<file path="config.mk">
export PLATFORM = ihp-sg13g2
export DESIGN_NAME = spi_top
export DESIGN_NICKNAME = d
export VERILOG_FILES = /design/src/rtl/spi_top.sv
export SDC_FILE = /design/constraint.sdc
export NUM_CORES = 1
export LEC_CHECK = 0
export BUFFER_PORTS_ARGS = -buffer_cell sg13g2_buf_2
export CORE_MARGIN = 22
export CORE_UTILIZATION = 50
export CTS_CLUSTER_SIZE = 8
export DETAILED_ROUTE_END_ITERATION = 8
export GPL_TIMING_DRIVEN = 0
export PLACE_DENSITY = 0.72
export SLEW_MARGIN = 25
export SYNTH_ARGS = -nofsm -noshare
export SYNTH_HDL_FRONTEND = slang
export SYNTH_SLANG_ARGS = --single-unit
</file>
<file path="constraint.sdc">
create_clock -name clk -period 3.1 [get_ports clk]
set_clock_uncertainty 0.15 [all_clocks]
set_input_delay 0.465 -clock clk [delete_from_list [all_inputs] [get_ports clk]]
set_output_delay 0.465 -clock clk [all_outputs]
set_load 0.02 [all_outputs]
</file>
<file path="src/rtl/spi_top.sv">
// SPI master/slave loopback: SCLK generator, master FSM with inter-word gap, and a slave model,
// supporting all four CPOL/CPHA modes with MSB-first words of SPI_TRF_BIT bits.

module sclk_generator #(
    parameter int HALF = 27,
    parameter bit CPOL = 1'b0
) (
    input  logic clk,
    input  logic rst,
    input  logic i_en,
    output logic o_sclk,
    output logic o_posedge,
    output logic o_negedge
);
    localparam int CW = (HALF > 1) ? $clog2(HALF) : 1;

    logic [CW-1:0] r_cnt;
    logic          sclk;
    logic          r_posedge;
    logic          r_negedge;

    // NOTE: clocked blocks use <= so every register sees pre-edge values regardless of statement order.
    always_ff @(posedge clk or negedge rst) begin
        if (!rst) begin
            r_cnt     <= '0;
            sclk      <= CPOL;
            r_posedge <= 1'b0;
            r_negedge <= 1'b0;
        end else begin
            r_posedge <= 1'b0;
            r_negedge <= 1'b0;
            if (!i_en) begin
                r_cnt <= '0;
                sclk  <= CPOL;
            end else if (r_cnt == CW'(HALF - 1)) begin
                r_cnt     <= '0;
                sclk      <= ~sclk;
                r_posedge <= ~sclk;
                r_negedge <= sclk;
            end else begin
                r_cnt <= r_cnt + CW'(1);
            end
        end
    end

    assign o_sclk    = sclk;
    assign o_posedge = r_posedge;
    assign o_negedge = r_negedge;
endmodule

module spi_master #(
    parameter int N    = 8,
    parameter int HALF = 27,
    parameter bit CPOL = 1'b0,
    parameter bit CPHA = 1'b1
) (
    input  logic         clk,
    input  logic         rst,
    input  logic [1:0]   i_req,
    input  logic [7:0]   i_wait,
    input  logic [N-1:0] i_din_master,
    input  logic [N-1:0] i_din_slave,
    input  logic         sclk,
    input  logic         sclk_posedge,
    input  logic         sclk_negedge,
    input  logic         i_miso,
    output logic         o_sclk_en,
    output logic         cs,
    output logic         o_mosi,
    output logic         o_tx_en,
    output logic         o_rx_en,
    output logic         o_load,
    output logic [N-1:0] o_slave_word,
    output logic [N-1:0] o_dout,
    output logic         o_done_tx,
    output logic         o_done_rx
);
    typedef enum logic [1:0] {
        TX_IDLE     = 2'd0,
        TX_SETUP    = 2'd1,
        TX_TRANSFER = 2'd2,
        TX_GAP      = 2'd3
    } tx_state_t;

    typedef enum logic {
        RX_IDLE      = 1'b0,
        RX_RECEIVING = 1'b1
    } rx_state_t;

    localparam int M1      = (HALF > 2 * N) ? HALF : 2 * N;
    localparam int CNT_MAX = (M1 > 256) ? M1 : 256;
    localparam int CW      = $clog2(CNT_MAX + 1);
    localparam int BW      = $clog2(N + 1);

    tx_state_t     state_tx;
    tx_state_t     w_state_next;
    rx_state_t     state_rx;
    logic [CW-1:0] r_cnt;
    logic [BW-1:0] r_bit_cnt;
    logic [1:0]    r_req;
    logic [7:0]    r_wait;
    logic [N-1:0]  r_sr;
    logic [N-1:0]  r_dout;
    logic [N-1:0]  r_slave_word;
    logic          r_bit;
    logic          r_load;
    logic          r_done_tx;
    logic          r_done_rx;
    logic          w_lead;
    logic          w_trail;
    logic          w_sample;
    logic          w_launch;
    logic          w_edge;
    logic          w_start;
    logic          w_setup_last;
    logic          w_xfer_last;
    logic          w_gap_last;

    assign w_lead       = CPOL ? sclk_negedge : sclk_posedge;
    assign w_trail      = CPOL ? sclk_posedge : sclk_negedge;
    assign w_sample     = CPHA ? w_trail : w_lead;
    assign w_launch     = CPHA ? w_lead : w_trail;
    assign w_edge       = sclk_posedge | sclk_negedge;
    assign w_start      = (state_tx == TX_IDLE) && (i_req != 2'b00);
    assign w_setup_last = (r_cnt == CW'(HALF - 1));
    // Leave TRANSFER only on the 2N-th edge, with SCLK already back at its idle level.
    assign w_xfer_last  = w_edge && (r_cnt == CW'(2 * N - 1)) && (sclk == CPOL);
    assign w_gap_last   = (r_wait <= 8'd1) || (r_cnt == CW'(r_wait - 8'd1));

    always_ff @(posedge clk or negedge rst) begin
        if (!rst) state_tx <= TX_IDLE;
        else      state_tx <= w_state_next;
    end

    always_comb begin
        // NOTE: default assigned first so every path drives w_state_next and no latch is inferred.
        w_state_next = state_tx;
        case (state_tx)
            TX_IDLE:     if (w_start)      w_state_next = TX_SETUP;
            TX_SETUP:    if (w_setup_last) w_state_next = TX_TRANSFER;
            TX_TRANSFER: if (w_xfer_last)  w_state_next = TX_GAP;
            TX_GAP:      if (w_gap_last)   w_state_next = TX_IDLE;
            default:                       w_state_next = TX_IDLE;
        endcase
    end

    assign state_rx = (r_req[1] && ((state_tx == TX_SETUP) || (state_tx == TX_TRANSFER)))
                      ? RX_RECEIVING : RX_IDLE;

    always_ff @(posedge clk or negedge rst) begin
        if (!rst) begin
            cs           <= 1'b1;
            r_cnt        <= '0;
            r_bit_cnt    <= '0;
            r_req        <= 2'b00;
            r_wait       <= 8'd0;
            r_sr         <= '0;
            r_dout       <= '0;
            r_slave_word <= '0;
            r_bit        <= 1'b0;
            r_load       <= 1'b0;
            r_done_tx    <= 1'b0;
            r_done_rx    <= 1'b0;
        end else begin
            r_done_tx <= 1'b0;
            r_done_rx <= 1'b0;
            r_load    <= 1'b0;
            cs        <= (w_state_next == TX_IDLE) || (w_state_next == TX_GAP);

            if (w_state_next != state_tx)     r_cnt <= '0;
            else if (state_tx == TX_TRANSFER) begin
                if (w_edge) r_cnt <= r_cnt + CW'(1);
            end else if (state_tx != TX_IDLE) r_cnt <= r_cnt + CW'(1);

            if (w_start) begin
                r_req        <= i_req;
                r_wait       <= i_wait;
                r_slave_word <= i_din_slave;
                r_load       <= 1'b1;
                r_bit_cnt    <= '0;
                // CPHA=0 must present the MSB before the first edge; CPHA=1 launches it on that edge.
                if (CPHA) begin
                    r_sr  <= i_din_master;
                    r_bit <= 1'b0;
                end else begin
                    r_sr  <= i_din_master << 1;
                    r_bit <= i_din_master[N-1];
                end
            end

            if (state_tx == TX_TRANSFER) begin
                if (w_launch) begin
                    r_bit <= r_sr[N-1];
                    r_sr  <= {r_sr[N-2:0], 1'b0};
                end
                if (w_sample) begin
                    r_bit_cnt <= r_bit_cnt + BW'(1);
                    if (state_rx == RX_RECEIVING) r_dout <= {r_dout[N-2:0], i_miso};
                    if (r_bit_cnt == BW'(N - 1)) begin
                        r_done_tx <= r_req[0];
                        r_done_rx <= r_req[1];
                    end
                end
            end
        end
    end

    assign o_sclk_en    = (state_tx == TX_TRANSFER);
    assign o_mosi       = (!cs && r_req[0]) ? r_bit : 1'b0;
    assign o_tx_en      = r_req[0];
    assign o_rx_en      = r_req[1];
    assign o_load       = r_load;
    assign o_slave_word = r_slave_word;
    assign o_dout       = r_dout;
    assign o_done_tx    = r_done_tx;
    assign o_done_rx    = r_done_rx;
endmodule

module spi_slave #(
    parameter int N    = 8,
    parameter bit CPOL = 1'b0,
    parameter bit CPHA = 1'b1
) (
    input  logic         clk,
    input  logic         rst,
    input  logic         cs,
    input  logic         sclk_posedge,
    input  logic         sclk_negedge,
    input  logic         i_tx_en,
    input  logic         i_rx_en,
    input  logic         i_load,
    input  logic [N-1:0] i_word,
    input  logic         i_mosi,
    output logic         o_miso,
    output logic [N-1:0] o_dout
);
    typedef enum logic {
        S_IDLE   = 1'b0,
        S_ACTIVE = 1'b1
    } slave_state_t;

    slave_state_t state_tx;
    slave_state_t state_rx;
    logic [N-1:0] r_sr;
    logic [N-1:0] r_dout;
    logic         r_bit;
    logic         w_lead;
    logic         w_trail;
    logic         w_sample;
    logic         w_launch;

    assign state_tx = (!cs && i_tx_en) ? S_ACTIVE : S_IDLE;
    assign state_rx = (!cs && i_rx_en) ? S_ACTIVE : S_IDLE;
    assign w_lead   = CPOL ? sclk_negedge : sclk_posedge;
    assign w_trail  = CPOL ? sclk_posedge : sclk_negedge;
    assign w_sample = CPHA ? w_trail : w_lead;
    assign w_launch = CPHA ? w_lead : w_trail;

    always_ff @(posedge clk or negedge rst) begin
        if (!rst) begin
            r_sr   <= '0;
            r_dout <= '0;
            r_bit  <= 1'b0;
        end else if (i_load) begin
            if (CPHA) begin
                r_sr  <= i_word;
                r_bit <= 1'b0;
            end else begin
                r_sr  <= i_word << 1;
                r_bit <= i_word[N-1];
            end
        end else if (!cs) begin
            if (w_launch) begin
                r_bit <= r_sr[N-1];
                r_sr  <= {r_sr[N-2:0], 1'b0};
            end
            if (w_sample && (state_rx == S_ACTIVE)) r_dout <= {r_dout[N-2:0], i_mosi};
        end
    end

    assign o_miso = (state_tx == S_ACTIVE) ? r_bit : 1'b0;
    assign o_dout = r_dout;
endmodule

module spi_top #(
    parameter int MASTER_FREQ = 100_000_000,
    parameter int SLAVE_FREQ  = 1_800_000,
    parameter int SPI_MODE    = 1,
    parameter int SPI_TRF_BIT = 8
) (
    input  logic                   clk,
    input  logic                   rst,
    input  logic [1:0]             req,
    input  logic [7:0]             wait_duration,
    input  logic [SPI_TRF_BIT-1:0] din_master,
    input  logic [SPI_TRF_BIT-1:0] din_slave,
    output logic [SPI_TRF_BIT-1:0] dout_master,
    output logic [SPI_TRF_BIT-1:0] dout_slave,
    output logic                   done_tx,
    output logic                   done_rx
);
    localparam int HALF_RAW = MASTER_FREQ / (2 * SLAVE_FREQ);
    localparam int HALF     = (HALF_RAW < 1) ? 1 : HALF_RAW;
    localparam bit CPOL     = bit'((SPI_MODE >> 1) & 1);
    localparam bit CPHA     = bit'(SPI_MODE & 1);

    logic                   w_sclk;
    logic                   w_sclk_pos;
    logic                   w_sclk_neg;
    logic                   w_sclk_en;
    logic                   w_cs;
    logic                   w_mosi;
    logic                   w_miso;
    logic                   w_tx_en;
    logic                   w_rx_en;
    logic                   w_load;
    logic [SPI_TRF_BIT-1:0] w_slave_word;

    sclk_generator #(.HALF(HALF), .CPOL(CPOL)) sclk_generator_inst (
        .clk       (clk),
        .rst       (rst),
        .i_en      (w_sclk_en),
        .o_sclk    (w_sclk),
        .o_posedge (w_sclk_pos),
        .o_negedge (w_sclk_neg)
    );

    spi_master #(.N(SPI_TRF_BIT), .HALF(HALF), .CPOL(CPOL), .CPHA(CPHA)) spi_master_inst (
        .clk          (clk),
        .rst          (rst),
        .i_req        (req),
        .i_wait       (wait_duration),
        .i_din_master (din_master),
        .i_din_slave  (din_slave),
        .sclk         (w_sclk),
        .sclk_posedge (w_sclk_pos),
        .sclk_negedge (w_sclk_neg),
        .i_miso       (w_miso),
        .o_sclk_en    (w_sclk_en),
        .cs           (w_cs),
        .o_mosi       (w_mosi),
        .o_tx_en      (w_tx_en),
        .o_rx_en      (w_rx_en),
        .o_load       (w_load),
        .o_slave_word (w_slave_word),
        .o_dout       (dout_master),
        .o_done_tx    (done_tx),
        .o_done_rx    (done_rx)
    );

    spi_slave #(.N(SPI_TRF_BIT), .CPOL(CPOL), .CPHA(CPHA)) spi_slave_inst (
        .clk          (clk),
        .rst          (rst),
        .cs           (w_cs),
        .sclk_posedge (w_sclk_pos),
        .sclk_negedge (w_sclk_neg),
        .i_tx_en      (w_rx_en),
        .i_rx_en      (w_tx_en),
        .i_load       (w_load),
        .i_word       (w_slave_word),
        .i_mosi       (w_mosi),
        .o_miso       (w_miso),
        .o_dout       (dout_slave)
    );
endmodule

</file>
==> summary.md, run 1 <==
| Metric | Value |
|---|---|
| Vias/cell | about 6.1 |
| Slowest CP cell | dfrbpq_1 |
| Worst-case clock buffer depth | 2 |
| Final setup vio count | 0 |
| Worst EP arrival | 1.92 ns |
| Rel. slew slack | 0.865 |
| Clk pwr share | 0.214 |
| First drt pass iteration count | 4 |
| HP Class | reg2reg |
| TritonCTS clock tree | built |
| Fin worst setup slack | 1.24 ns |
| CP peak stage delay | 0.25 ns |
| Flop pwr share | 0.615 |
| Combinational cell fraction of total power | 0.171 |
| Synthesized cell area | 0.00691 sq mm |
| Die X | 162 um |
| Layout Cells excl Fill | 445 |
| Worst Path Required | 3.17 ns |
| Htree depth | 4 |
| Post-Syn Instances | 356 |
| Share of layout cells above drive strength 1 | 0.164 |
| Status | complete, but fails checks |
| Cts-stage hold buffer count | 0 |
| Post-CTS Setup Bufs | 0 |
| Sequential cell area | 0.00387 sq mm |
| RePlAce Congestion | 0.530 |
| Power Density | roughly 380 mW/mm^2 |
| Ys flop type | dfrbpq_1 |
| Routed len/inst | 25.1 um |
| Initial antenna violation count | 0 |
| F_max | between 0.5 and 0.6 GHz |
| Internal | 2.39 mW |
| Register area share after synthesis | 0.560 |
| Most instantiated cells after synthesis | dfrbpq_1, mux2_1, nand2_1, nor2_1, and2_1 |
| Setup TNS Final | 0 ns |
| Cell accounting for the most synthesized area | dfrbpq_1 |
| Syn Area/Cell | between 15 and 20 sq um |
| Critical path fanouts, max | 8 |
| Multi-input logic area | 0.00283 sq mm |
| Initial core utilization | 0.521 |
| Hold violation count in the final report | 0 |
| Placed insts | 427 |
| Post-Syn Nets | 384 |
| Gr usage total | 0.0606 |
| FF-to-FF End | spi_master_inst.r_cnt[1] |
| Synth top area share | 0.560 |
| Post-synthesis register bit count | 79 |
| CP startpoint kind | flop |
| Leakage | between 300 and 400 nW |
| Num CTS Buffers | 17 |
| YS warnings | 1 |
| Crit path time final | 1.86 ns |
| Largest family of logic cells by synthesized area | simple AND/OR/NAND/NOR gates |
| RSZ-0062 raised after global routing | no |
| Post-synthesis simple-gate area fraction | 0.186 |
| Switching share of power | 0.199 |
| Post-synthesis mux area share | 0.115 |
| Global-route wire length before repair | between 15,000 and 20,000 um |
| Xor-xnor portion of the synthesized cell area | 0.0525 |
| CP startpoint | spi_master_inst.r_wait[1] |
| Chip height | between 150 and 200 um |
| Netlist cell types | 32 |
| Period Utilization, post-route | 0.599 |
| Reg clk slew, reported paths | ~0.03 ns |
| MaxCap Viol Count | 0 |
| Max-fanout violation count | 1 |
| Critical Setup Path Class | reg2reg |
| Grt total ovfl | 0 |
| Post-layout net count | between 400 and 500 |
| Clock root cell | buf_4 |
| Latest clock arrival within the worst-skew pair | 0.33 ns |
| Pin count of the biggest net entering global routing | 17 |
| Final HPWL DP | about 8700 um |
| Vias in the first global route | 2,938 |
| R2R Setup Slk | 1.24 ns |
| # port buffers | 45 |
| DRT Wirelength | 11,200 um |
| P&R area growth vs syn | 14.4% |
| Critical R2R Launch | spi_master_inst.r_wait[1] |
| # IOs | 46 |
| Worst slew pin tran | 0.338 ns |
| Crit-path cells | nor4_2 -> a21o_1 -> nand4_1 -> or4_1 -> a21oi_2 -> buf_8 -> buf_1 -> mux2_1 |
| Antenna-violating nets left | 0 |
| Post-synthesis compound-gate area fraction | 0.0553 |
| CP Capture Point | spi_master_inst.r_cnt[1] |
| Synth area leaders | dfrbpq_1, mux2_1, nand2_1, nor2_1, xnor2_1 |
| Core area | 0.0133 sq mm |
| R2r worst-path depth | 8 |
| Die area | 0.0261 sq mm |
| Dpl ws | 1.03 ns |
| TritonCTS sink count | 79 |
| Post-CTS sizing | 0 |
| Slew Limit Fails | 0 |
| N_diodes | 0 |
| Routed vias | between 2,000 and 3,000 |
| Failing checks | max-fanout violations |
| DRC errors left | 0 |
| Tapcells | 0 |
| FP Rows | 30 |
| Crit end category | flop |
| Worst vdd ir | about 0.012 V |
| Net Switching | 0.593 mW |
| Fillers | roughly 700 |
| 1st-iter DRT viols | 127 |
| Most common cell in the netlist | dfrbpq_1 |
-- through the flow --
| step | total power [mW] | utilization | hold slack, ns | cell area, sq um |
|---|---|---|---|---|
| 3_3_place_gp | 2.31 | 0.551 | 0.125 | 7320 |
| 4_1_cts | 3.00 | 0.595 | 0.133 | 7910 |
| 5_1_grt | 3.11 | 0.595 | 0.133 | 7910 |
| 6_report | 2.98 | 0.595 | 0.132 | 7910 |
| 2_1_floorplan | 2.21 | - | 0.112 | 6910 |
| 3_5_place_dp | 2.36 | 0.566 | 0.125 | 7510 |
-- power by group through the flow --
stage               clock [mW]  sequential, mW  combinational (mW)
floorplan                    0            1.82               0.396
global placement             0            1.85               0.464
detailed placement           0            1.85               0.512
CTS                      0.650            1.84               0.513
global route             0.686            1.86               0.563
finish                   0.638            1.84               0.511
-- registers in the layout, summed over array words and instances (netlist names) --
signal,cells
spi_master_inst.r_sr,8
spi_master_inst.r_bit_cnt,4
spi_master_inst.o_done_tx,1
spi_slave_inst.r_bit,1
spi_master_inst.o_slave_word,8
spi_master_inst.o_done_rx,1
sclk_generator_inst.o_sclk,1
spi_master_inst.o_load,1
spi_master_inst.o_dout,8
spi_master_inst.state_tx,2
spi_master_inst.r_bit,1
sclk_generator_inst.o_posedge,1
sclk_generator_inst.r_cnt,5
spi_master_inst.cs,1
spi_master_inst.r_cnt,9
sclk_generator_inst.o_negedge,1
spi_slave_inst.r_sr,8
spi_master_inst.r_req,2
spi_master_inst.r_wait,8
spi_slave_inst.o_dout,8
-- cell usage in the layout (no fill, tap or decap) --
cell type / netlist / final
mux2_1: 44 / 44
inv_1: 8 / 9
nor2_1: 33 / 33
buf_1: 7 / 33
nor4_1: 4 / 4
and3_1: 3 / 3
nor4_2: 1 / 1
buf_2: 4 / 49
or4_1: 3 / 3
nand3_1: 10 / 10
nand4_1: 5 / 5
buf_8: 3 / 19
or2_1: 2 / 2
and2_1: 17 / 17
nand3b_1: 3 / 3
dfrbpq_1: 79 / 79
xor2_1: 10 / 10
a22oi_1: 8 / 8
a221oi_1: 1 / 1
nor2b_1: 7 / 7
o21ai_1: 14 / 14
nor3_1: 5 / 5
a21oi_1: 14 / 14
or3_1: 3 / 3
nand2_1: 39 / 39
nand2b_1: 9 / 9
a21oi_2: 1 / 1
nor3_2: 1 / 1
xnor2_1: 15 / 15
buf_4: 1 / 2
and4_1: 1 / 1
a21o_1: 1 / 1
-- per-layer routing --
| metal | part of all wire | global-route usage | routed length, um |
|---|---|---|---|
| Metal5 | 0 | 0 | 0 |
| Metal4 | 0.016 | 0 | 181 |
| Metal3 | 0.43 | 0.0941 | 4770 |
| Metal2 | 0.56 | 0.156 | 6220 |
-- how the worst min path moves through the flow --
stage	from	endpoint	slack, ns	cells past startpoint
after floorplan	spi_master_inst.o_slave_word[5]	spi_slave_inst.r_sr[5]	0.11	2
after global placement	spi_master_inst.r_req[1]	spi_master_inst.o_done_rx	0.12	1
after detailed placement	spi_master_inst.r_req[1]	spi_master_inst.o_done_rx	0.12	1
after CTS	spi_master_inst.r_req[1]	spi_master_inst.o_done_rx	0.13	1
after global routing	din_master[0]	spi_master_inst.r_sr[0]	0.13	3
final	spi_master_inst.r_req[1]	spi_master_inst.o_done_rx	0.13	1
-- kinds of logic (layout without fill, tap and decap cells) --
kind of cell           count (synthesis)  after routing
AND/OR/NAND/NOR                      146            146
XOR/XNOR                              25             25
multiplexers                          44             44
buffers and inverters                 23            112
AO/OA/AOI/OAI                         39             39
flip-flops                            79             79
-- critical path, delay by kind of cell (launching register included) --
| kind | cells | cell delay (ns) |
|---|---|---|
| AO/OA/AOI/OAI | 2 | 0.26 |
| buffers and inverters | 2 | 0.30 |
| flip-flops | 1 | 0.25 |
| multiplexers | 1 | 0.21 |
| AND/OR/NAND/NOR | 3 | 0.56 |
-- cell type report --
cell class,instances,share of cell area
Timing Repair Buffer,71,0.0755
Buffer,15,0.0218
Inverter,8,0.00551
Multi-Input combinational cell,254,0.358
Clock inverter,1,0.000688
Sequential cell,79,0.489
Clock buffer,17,0.0496
(Power assumes the default switching activity.)
==> run 2: changes to the inputs <==
==> constraint.sdc (replaced) <==
create_clock -name clk -period 1.78 [get_ports clk]
set_clock_uncertainty 0.15 [all_clocks]
set_input_delay 0.267 -clock clk [delete_from_list [all_inputs] [get_ports clk]]
set_output_delay 0.267 -clock clk [all_outputs]
set_load 0.02 [all_outputs]
==> run 2 against run 1 <==
Compared with the run above: the flow still finishes with violations (max-fanout violations); cell area rose by 6.6%; first-iteration DRC count fell by 22%; critical path depth rose by 2; core utilization rose by 3.9 points; via count rose by 4.6%; sequential share of layout area fell by 2.9 points; combinational power rose by 93%; die area did not move; worst hold slack improved by 0.0021 ns; register-to-register slack got worse by 1.1 ns; largest cell class unchanged.
==> summary.md, run 2 (synthesis results as in run 1) <==
| Metric | Value |
|---|---|
| Chip height | 162 um (unchanged) |
| Clock root cell | buf_4 (unchanged) |
| Vias/cell | 5.94 (was 6.13) |
| Flip-flop count of the largest register after layout | 9 (unchanged) |
| Critical path fanouts, max | 8 (unchanged) |
| Routed len/inst | 24.5 um (was 25.1 um) |
| Rel. slew slack | 0.867 (was 0.865) |
| Total Power | 5.30 mW (was 2.98 mW) |
| First drt pass iteration count | 4 (unchanged) |
| Hold Path Stages | 1 (unchanged) |
| RePlAce Congestion | 0.530 (unchanged) |
| Num CTS Buffers | 17 (unchanged) |
| Latest clock arrival within the worst-skew pair | 0.33 ns (about the same) |
| R2r worst-path depth | 8 (unchanged) |
| Failing checks | max-fanout violations (unchanged) |
| FP Rows | 30 (unchanged) |
| Final HPWL DP | 8690 um (unchanged) |
| Crit end category | flop (unchanged) |
| Critical Setup Path Class | in2reg (was reg2reg) |
| Die X | 162 um (unchanged) |
| 1st-iter DRT viols | 99 (was 127) |
| CP startpoint kind | input pin (was flop) |
| Final setup vio count | 0 (unchanged) |
| Leakage | 366 nW (was 382 nW) |
| Worst vdd ir | 0.0104 V (was 0.0120 V) |
| TritonCTS clock tree | built (unchanged) |
| N_diodes | 0 (unchanged) |
| Post-layout net count | 509 (was 474) |
| Antenna-violating nets left | 0 (unchanged) |
| Routed vias | 2,851 (was 2,726) |
| Hold violation count in the final report | 0 (unchanged) |
| DRT Wirelength | 11,700 um (was 11,200 um) |
| Worst slew pin tran | 0.332 ns (was 0.338 ns) |
| Global-route wire length before repair | 19,000 um (was 18,100 um) |
| # IOs | 46 (unchanged) |
| Vias in the first global route | 3,042 (was 2,938) |
| DRC errors left | 0 (unchanged) |
| Slew Limit Fails | 0 (unchanged) |
| Tapcells | 0 (unchanged) |
| Reg clk slew, reported paths | 0.03 ns (about the same) |
| Initial antenna violation count | 0 (unchanged) |
| Htree depth | 4 (unchanged) |
| MaxCap Viol Count | 0 (unchanged) |
| Initial core utilization | 0.521 (unchanged) |
| Dpl ws | -0.0943 ns (was 1.03 ns) |
| Design Area, Final | 0.00843 sq mm (was 0.00791 sq mm) |
| Setup TNS Final | 0 ns (unchanged) |
| Worst-case clock buffer depth | 2 (unchanged) |
| P&R area growth vs syn | 21.9% (was 14.4%) |
| # port buffers | 45 (unchanged) |
| Die area | 0.0261 sq mm (unchanged) |
| Biggest register | spi_master_inst.r_cnt (unchanged) |
| TritonCTS sink count | 79 (unchanged) |
| Worst EP arrival | 1.77 ns (was 1.92 ns) |
| HP Class | reg2reg (unchanged) |
| Max-fanout violation count | 1 (unchanged) |
| Commonest non-fill, non-tap cells in the layout | dfrbpq_1, buf_2, mux2_1, nand2_1, buf_1 (was dfrbpq_1, buf_2, mux2_1, nand2_1) |
| Fin worst setup slack | 0.0790 ns (was 1.24 ns) |
| F_max | between 0.5 and 0.6 GHz |
| Core area | 0.0133 sq mm (unchanged) |
| Share of layout cells above drive strength 1 | 0.169 (was 0.164) |
| Gr usage total | 0.0633 (was 0.0606) |
| Power Density | 628 mW/mm^2 (was 377 mW/mm^2) |
| RSZ-0062 raised after global routing | no (unchanged) |
| Final hold slack | 0.135 ns (was 0.132 ns) |
| Crit path time final | 1.70 ns |
| Grt total ovfl | 0 (unchanged) |
| Worst Path Required | 1.84 ns (was 3.17 ns) |
| Period Utilization, post-route | 0.956 |
| Most common cell after layout, fill and taps aside | dfrbpq_1 (unchanged) |
| Dpl cell area | 0.00751 sq mm (unchanged) |
| Status | complete, but fails checks (unchanged) |
| Pin count of the biggest net entering global routing | 17 (unchanged) |
## run 2: metrics by stage
stage / util / instances
global route: 0.635 / 480
CTS: 0.628 / 472
detailed placement: 0.566 / 427
floorplan: - / 356
finish: 0.635 / 480
global placement: 0.551 / 401
## run 2: worst max-delay path, cell delays in order
cell and delay (ns):
dlygate4sd3_1 0.35, buf_2 0.08, nor2_1 0.05, nand2b_1 0.10
inv_1 0.05, buf_1 0.11, buf_1 0.18, buf_2 0.14
buf_1 0.22, mux2_1 0.21
## run 2: routing by layer
layer / wire length, um / share of wire / global-route usage
Metal5: 0 / 0 / 0
Metal4: 140 / 0.012 / 0
Metal3: 4870 / 0.42 / 0.0956
Metal2: 6720 / 0.57 / 0.166
## run 2: final cells by class
cell class                      instances  area (sq um)
Multi-Input combinational cell        254          2840
Buffer                                 15           172
Fill cell                             628          4850
Sequential cell                        79          3880
Clock buffer                           17           392
Inverter                                8          43.5
Clock inverter                          1          5.44
Timing Repair Buffer                  106          1100
## run 2: what timing repair did
action,in CTS,in global routing
endpoints found under the hold margin,26,0
setup endpoints to repair,19,8
gates resized for setup,2,6
setup buffers,1,8
gates cloned,0,0
pin swaps,0,4
hold buffers,26,0
## run 2: worst paths after layout
kind,startpoint,end,slack [ns]
worst max register to register,spi_master_inst.r_cnt[6],spi_master_inst.r_cnt[1],0.12
worst min-delay path,spi_master_inst.r_req[1],spi_master_inst.o_done_rx,0.13
max in group asynchronous,rst,spi_master_inst.r_wait[6],0.85
min in group asynchronous,rst,spi_master_inst.r_sr[6],0.15
worst min register to register,spi_master_inst.r_req[1],spi_master_inst.o_done_rx,0.13
worst max-delay path,req[0],spi_master_inst.o_slave_word[0],0.08
## run 2: report_power, final
part,switching (mW),internal (mW)
registers,0.203,2.99
logic,0.423,0.565
clock network,0.434,0.678
==> run 3: changes to the inputs <==
==> constraint.sdc (replaced) <==
create_clock -name clk -period 1.78 [get_ports clk]
set_clock_uncertainty 0.15 [all_clocks]
set_input_delay 0 -clock clk [delete_from_list [all_inputs] [get_ports clk]]
set_output_delay 0 -clock clk [all_outputs]
set_load 0.02 [all_outputs]
==> run 3 against run 2 <==
Compared with the run above: the run still ends with max-fanout violations unresolved; first-iteration DRC count rose by 26%; setup slack improved by 0.034 ns; sequential share of layout area fell by 0.089 points; die area did not move; count of clock-buffer cells in the layout did not move; worst hold slack got worse by 0.067 ns; flip-flop and latch count did not move; core utilization rose by 0.12 points; wire length barely moved; combinational power barely moved; critical endpoint is now spi_master_inst.r_cnt[1]; largest cell class unchanged; largest power group unchanged; highest routed layer unchanged.
==> summary.md, run 3 (synthesis results as in run 1) <==
| Metric | Value |
|---|---|
| Failing checks | max-fanout violations (unchanged) |
| Worst-case clock buffer depth | 2 (unchanged) |
| Fillers | 628 (unchanged) |
| Antenna-violating nets left | 0 (unchanged) |
| # port buffers | 45 (unchanged) |
| Metal4 Track Usage GR | 0 (unchanged) |
| Leakage | 365 nW (was 366 nW) |
| R2R Setup Slk | 0.11 ns (was 0.12 ns) |
| Chip height | 162 um (unchanged) |
| Pin count of the biggest net entering global routing | 17 (unchanged) |
| N_diodes | 0 (unchanged) |
| Final hold slack | 0.0678 ns (was 0.135 ns) |
| HP Class | in2reg (was reg2reg) |
| Reg clk slew, reported paths | 0.03 ns (about the same) |
| Gr usage total | 0.0634 (was 0.0633) |
| Hold Crit Start | wait_duration[2] (was spi_master_inst.r_req[1]) |
| Worst vdd ir | 0.0104 V (about the same) |
| Core area | 0.0133 sq mm (unchanged) |
| Biggest register | spi_master_inst.r_cnt (unchanged) |
| FP Rows | 30 (unchanged) |
| Initial core utilization | 0.521 (unchanged) |
| Hold violation count in the final report | 0 (unchanged) |
| Crit path time final | 1.67 ns (was 1.70 ns) |
| Routed vias | 2,858 (was 2,851) |
| R2r worst-path depth | 8 (unchanged) |
| Vias/cell | 5.94 (about the same) |
| First drt pass iteration count | 4 (unchanged) |
| # IOs | 46 (unchanged) |
| Most common cell after layout, fill and taps aside | dfrbpq_1 (unchanged) |
| Worst EP arrival | 1.73 ns (was 1.77 ns) |
| Design Area, Final | 0.00844 sq mm (was 0.00843 sq mm) |
| DRC errors left | 0 (unchanged) |
| Dpl cell area | 0.00751 sq mm (unchanged) |
| Critical path fanouts, max | 8 (unchanged) |
| F_max | 0.600 GHz (was 0.588 GHz) |
| Status | complete, but fails checks (unchanged) |
| Flip-flop count of the largest register after layout | 9 (unchanged) |
| Final HPWL DP | 8690 um (unchanged) |
| Crit end category | flop (unchanged) |
| Worst Path Required | 1.85 ns (was 1.84 ns) |
| CP startpoint kind | flop (was input pin) |
| MaxCap Viol Count | 0 (unchanged) |
| Slew Limit Fails | 0 (unchanged) |
| TritonCTS sink count | 79 (unchanged) |
| Worst slew pin tran | 0.332 ns (about the same) |
| Critical R2R Launch | spi_master_inst.r_cnt[6] (unchanged) |
| RSZ-0062 raised after global routing | no (unchanged) |
| Grt total ovfl | 0 (unchanged) |
| Power Density | 627 mW/mm^2 (was 628 mW/mm^2) |
| Global-route wire length before repair | 19,000 um (about the same) |
| Commonest non-fill, non-tap cells in the layout | dfrbpq_1, buf_2, mux2_1, nand2_1, buf_1 (unchanged) |
| Htree depth | 4 (unchanged) |
| Metal3 track demand over resource | 0.0956 (unchanged) |
| Die X | 162 um (unchanged) |
| Max-fanout violation count | 1 (unchanged) |
| Tapcells | 0 (unchanged) |
| Initial antenna violation count | 0 (unchanged) |
| Critical Setup Path Class | reg2reg (was in2reg) |
| Setup TNS Final | 0 ns (unchanged) |
| Metal2 Usage GRT | 0.166 (about the same) |
| FF-to-FF End | spi_master_inst.r_cnt[1] (unchanged) |
| P&R area growth vs syn | 22.1% (was 21.9%) |
| Slowest CP cell | nor4_1 (was dlygate4sd3_1) |
| Rel. slew slack | 0.868 (was 0.867) |
| Post-layout net count | 510 (was 509) |
| 1st-iter DRT viols | 125 (was 99) |
| TritonCTS clock tree | built (unchanged) |
| Crit-path cells | or4_1 -> nor4_1 -> nor2b_1 -> or3_1 -> a21oi_2 -> buf_8 -> buf_4 -> mux2_1 (was dlygate4sd3_1 -> buf_2 -> nor2_1 -> nand2b_1 -> inv_1 -> buf_1 -> buf_1 -> buf_2 -> buf_1 -> mux2_1) |
| CP peak stage delay | 0.26 ns (was 0.35 ns) |
| Latest clock arrival within the worst-skew pair | 0.33 ns (about the same) |
| Vias in the first global route | 3,048 (was 3,042) |
| GR peak layer | Metal2 (unchanged) |
| Final setup vio count | 0 (unchanged) |
| Hold Path Stages | 3 (was 1) |
| Die area | 0.0261 sq mm (unchanged) |
| Total Power | 5.30 mW (about the same) |
| Routed len/inst | 24.4 um (was 24.5 um) |
| RePlAce Congestion | 0.530 (unchanged) |
| Period Utilization, post-route | 0.937 (was 0.956) |
| Worst Hold End | spi_master_inst.r_wait[2] (was spi_master_inst.o_done_rx) |
| DRT Wirelength | 11,700 um (about the same) |
| Clock root cell | buf_4 (unchanged) |
| Share of layout cells above drive strength 1 | 0.168 (was 0.169) |
| Num CTS Buffers | 17 (unchanged) |
-- run 3: cell types whose count changed in the layout (fill, tap and decap cells not counted), sizes merged --
cell,before,now
dlygate4sd3,26,27
-- run 3: report_power, final --
part           internal, mW  switching, mW
Clock                 0.678          0.434
Sequential             2.99          0.203
Combinational         0.566          0.423
-- run 3: repair_timing --
action                                  in CTS  in global routing
setup buffers                                1                  8
endpoints found under the setup margin      19                  8
pin swaps                                    0                  4
endpoints found under the hold margin       33                  0
resized for setup                            2                  6
hold buffers                                27                  0
-- run 3: stage by stage --
stage,utilization,cells,setup slack [ns]
2_1_floorplan,-,356,0.316
3_3_place_gp,0.551,401,0.215
3_5_place_dp,0.566,427,-0.0793
4_1_cts,0.630,473,0.0150
5_1_grt,0.636,481,0.00645
6_report,0.636,481,0.113
-- run 3: worst max-delay path, delay by kind of cell (launching register included) --
family                 cells  cell delay, ns
AO/OA/AOI/OAI              1            0.08
buffers and inverters      2            0.21
flip-flops                 1            0.24
multiplexers               1            0.17
AND/OR/NAND/NOR            4            0.70
-- run 3: area by class of cell --
| type | count | area, sq um | share of cell area |
|---|---|---|---|
| inverters | 8 | 43.5 | 0.00516 |
| flip-flops and latches | 79 | 3880 | 0.459 |
| clock buffers | 17 | 392 | 0.0464 |
| plain buffers | 15 | 172 | 0.0204 |
| clock inverters | 1 | 5.44 | 0.000645 |
| repair buffers | 107 | 1120 | 0.132 |
| multi-input cells | 254 | 2840 | 0.336 |
-- run 3: how the worst max path moves through the flow --
stage	slack [ns]	cells past startpoint	startpoint	to
after floorplan	0.32	7	spi_master_inst.r_wait[1]	spi_master_inst.r_cnt[8]
after global placement	0.21	7	spi_master_inst.r_wait[1]	spi_master_inst.r_cnt[2]
after detailed placement	-0.08	8	spi_master_inst.r_wait[1]	spi_master_inst.r_cnt[1]
after CTS	0.01	8	spi_master_inst.r_wait[1]	spi_master_inst.r_cnt[1]
after global routing	0.006	8	spi_master_inst.r_wait[0]	spi_master_inst.r_cnt[7]
final	0.11	8	spi_master_inst.r_cnt[6]	spi_master_inst.r_cnt[1]
-- run 3: routing by layer --
layer / wire length, um / share of wire
Metal3: 4900 / 0.42
Metal2: 6680 / 0.57
Metal4: 153 / 0.013
Metal5: 0 / 0
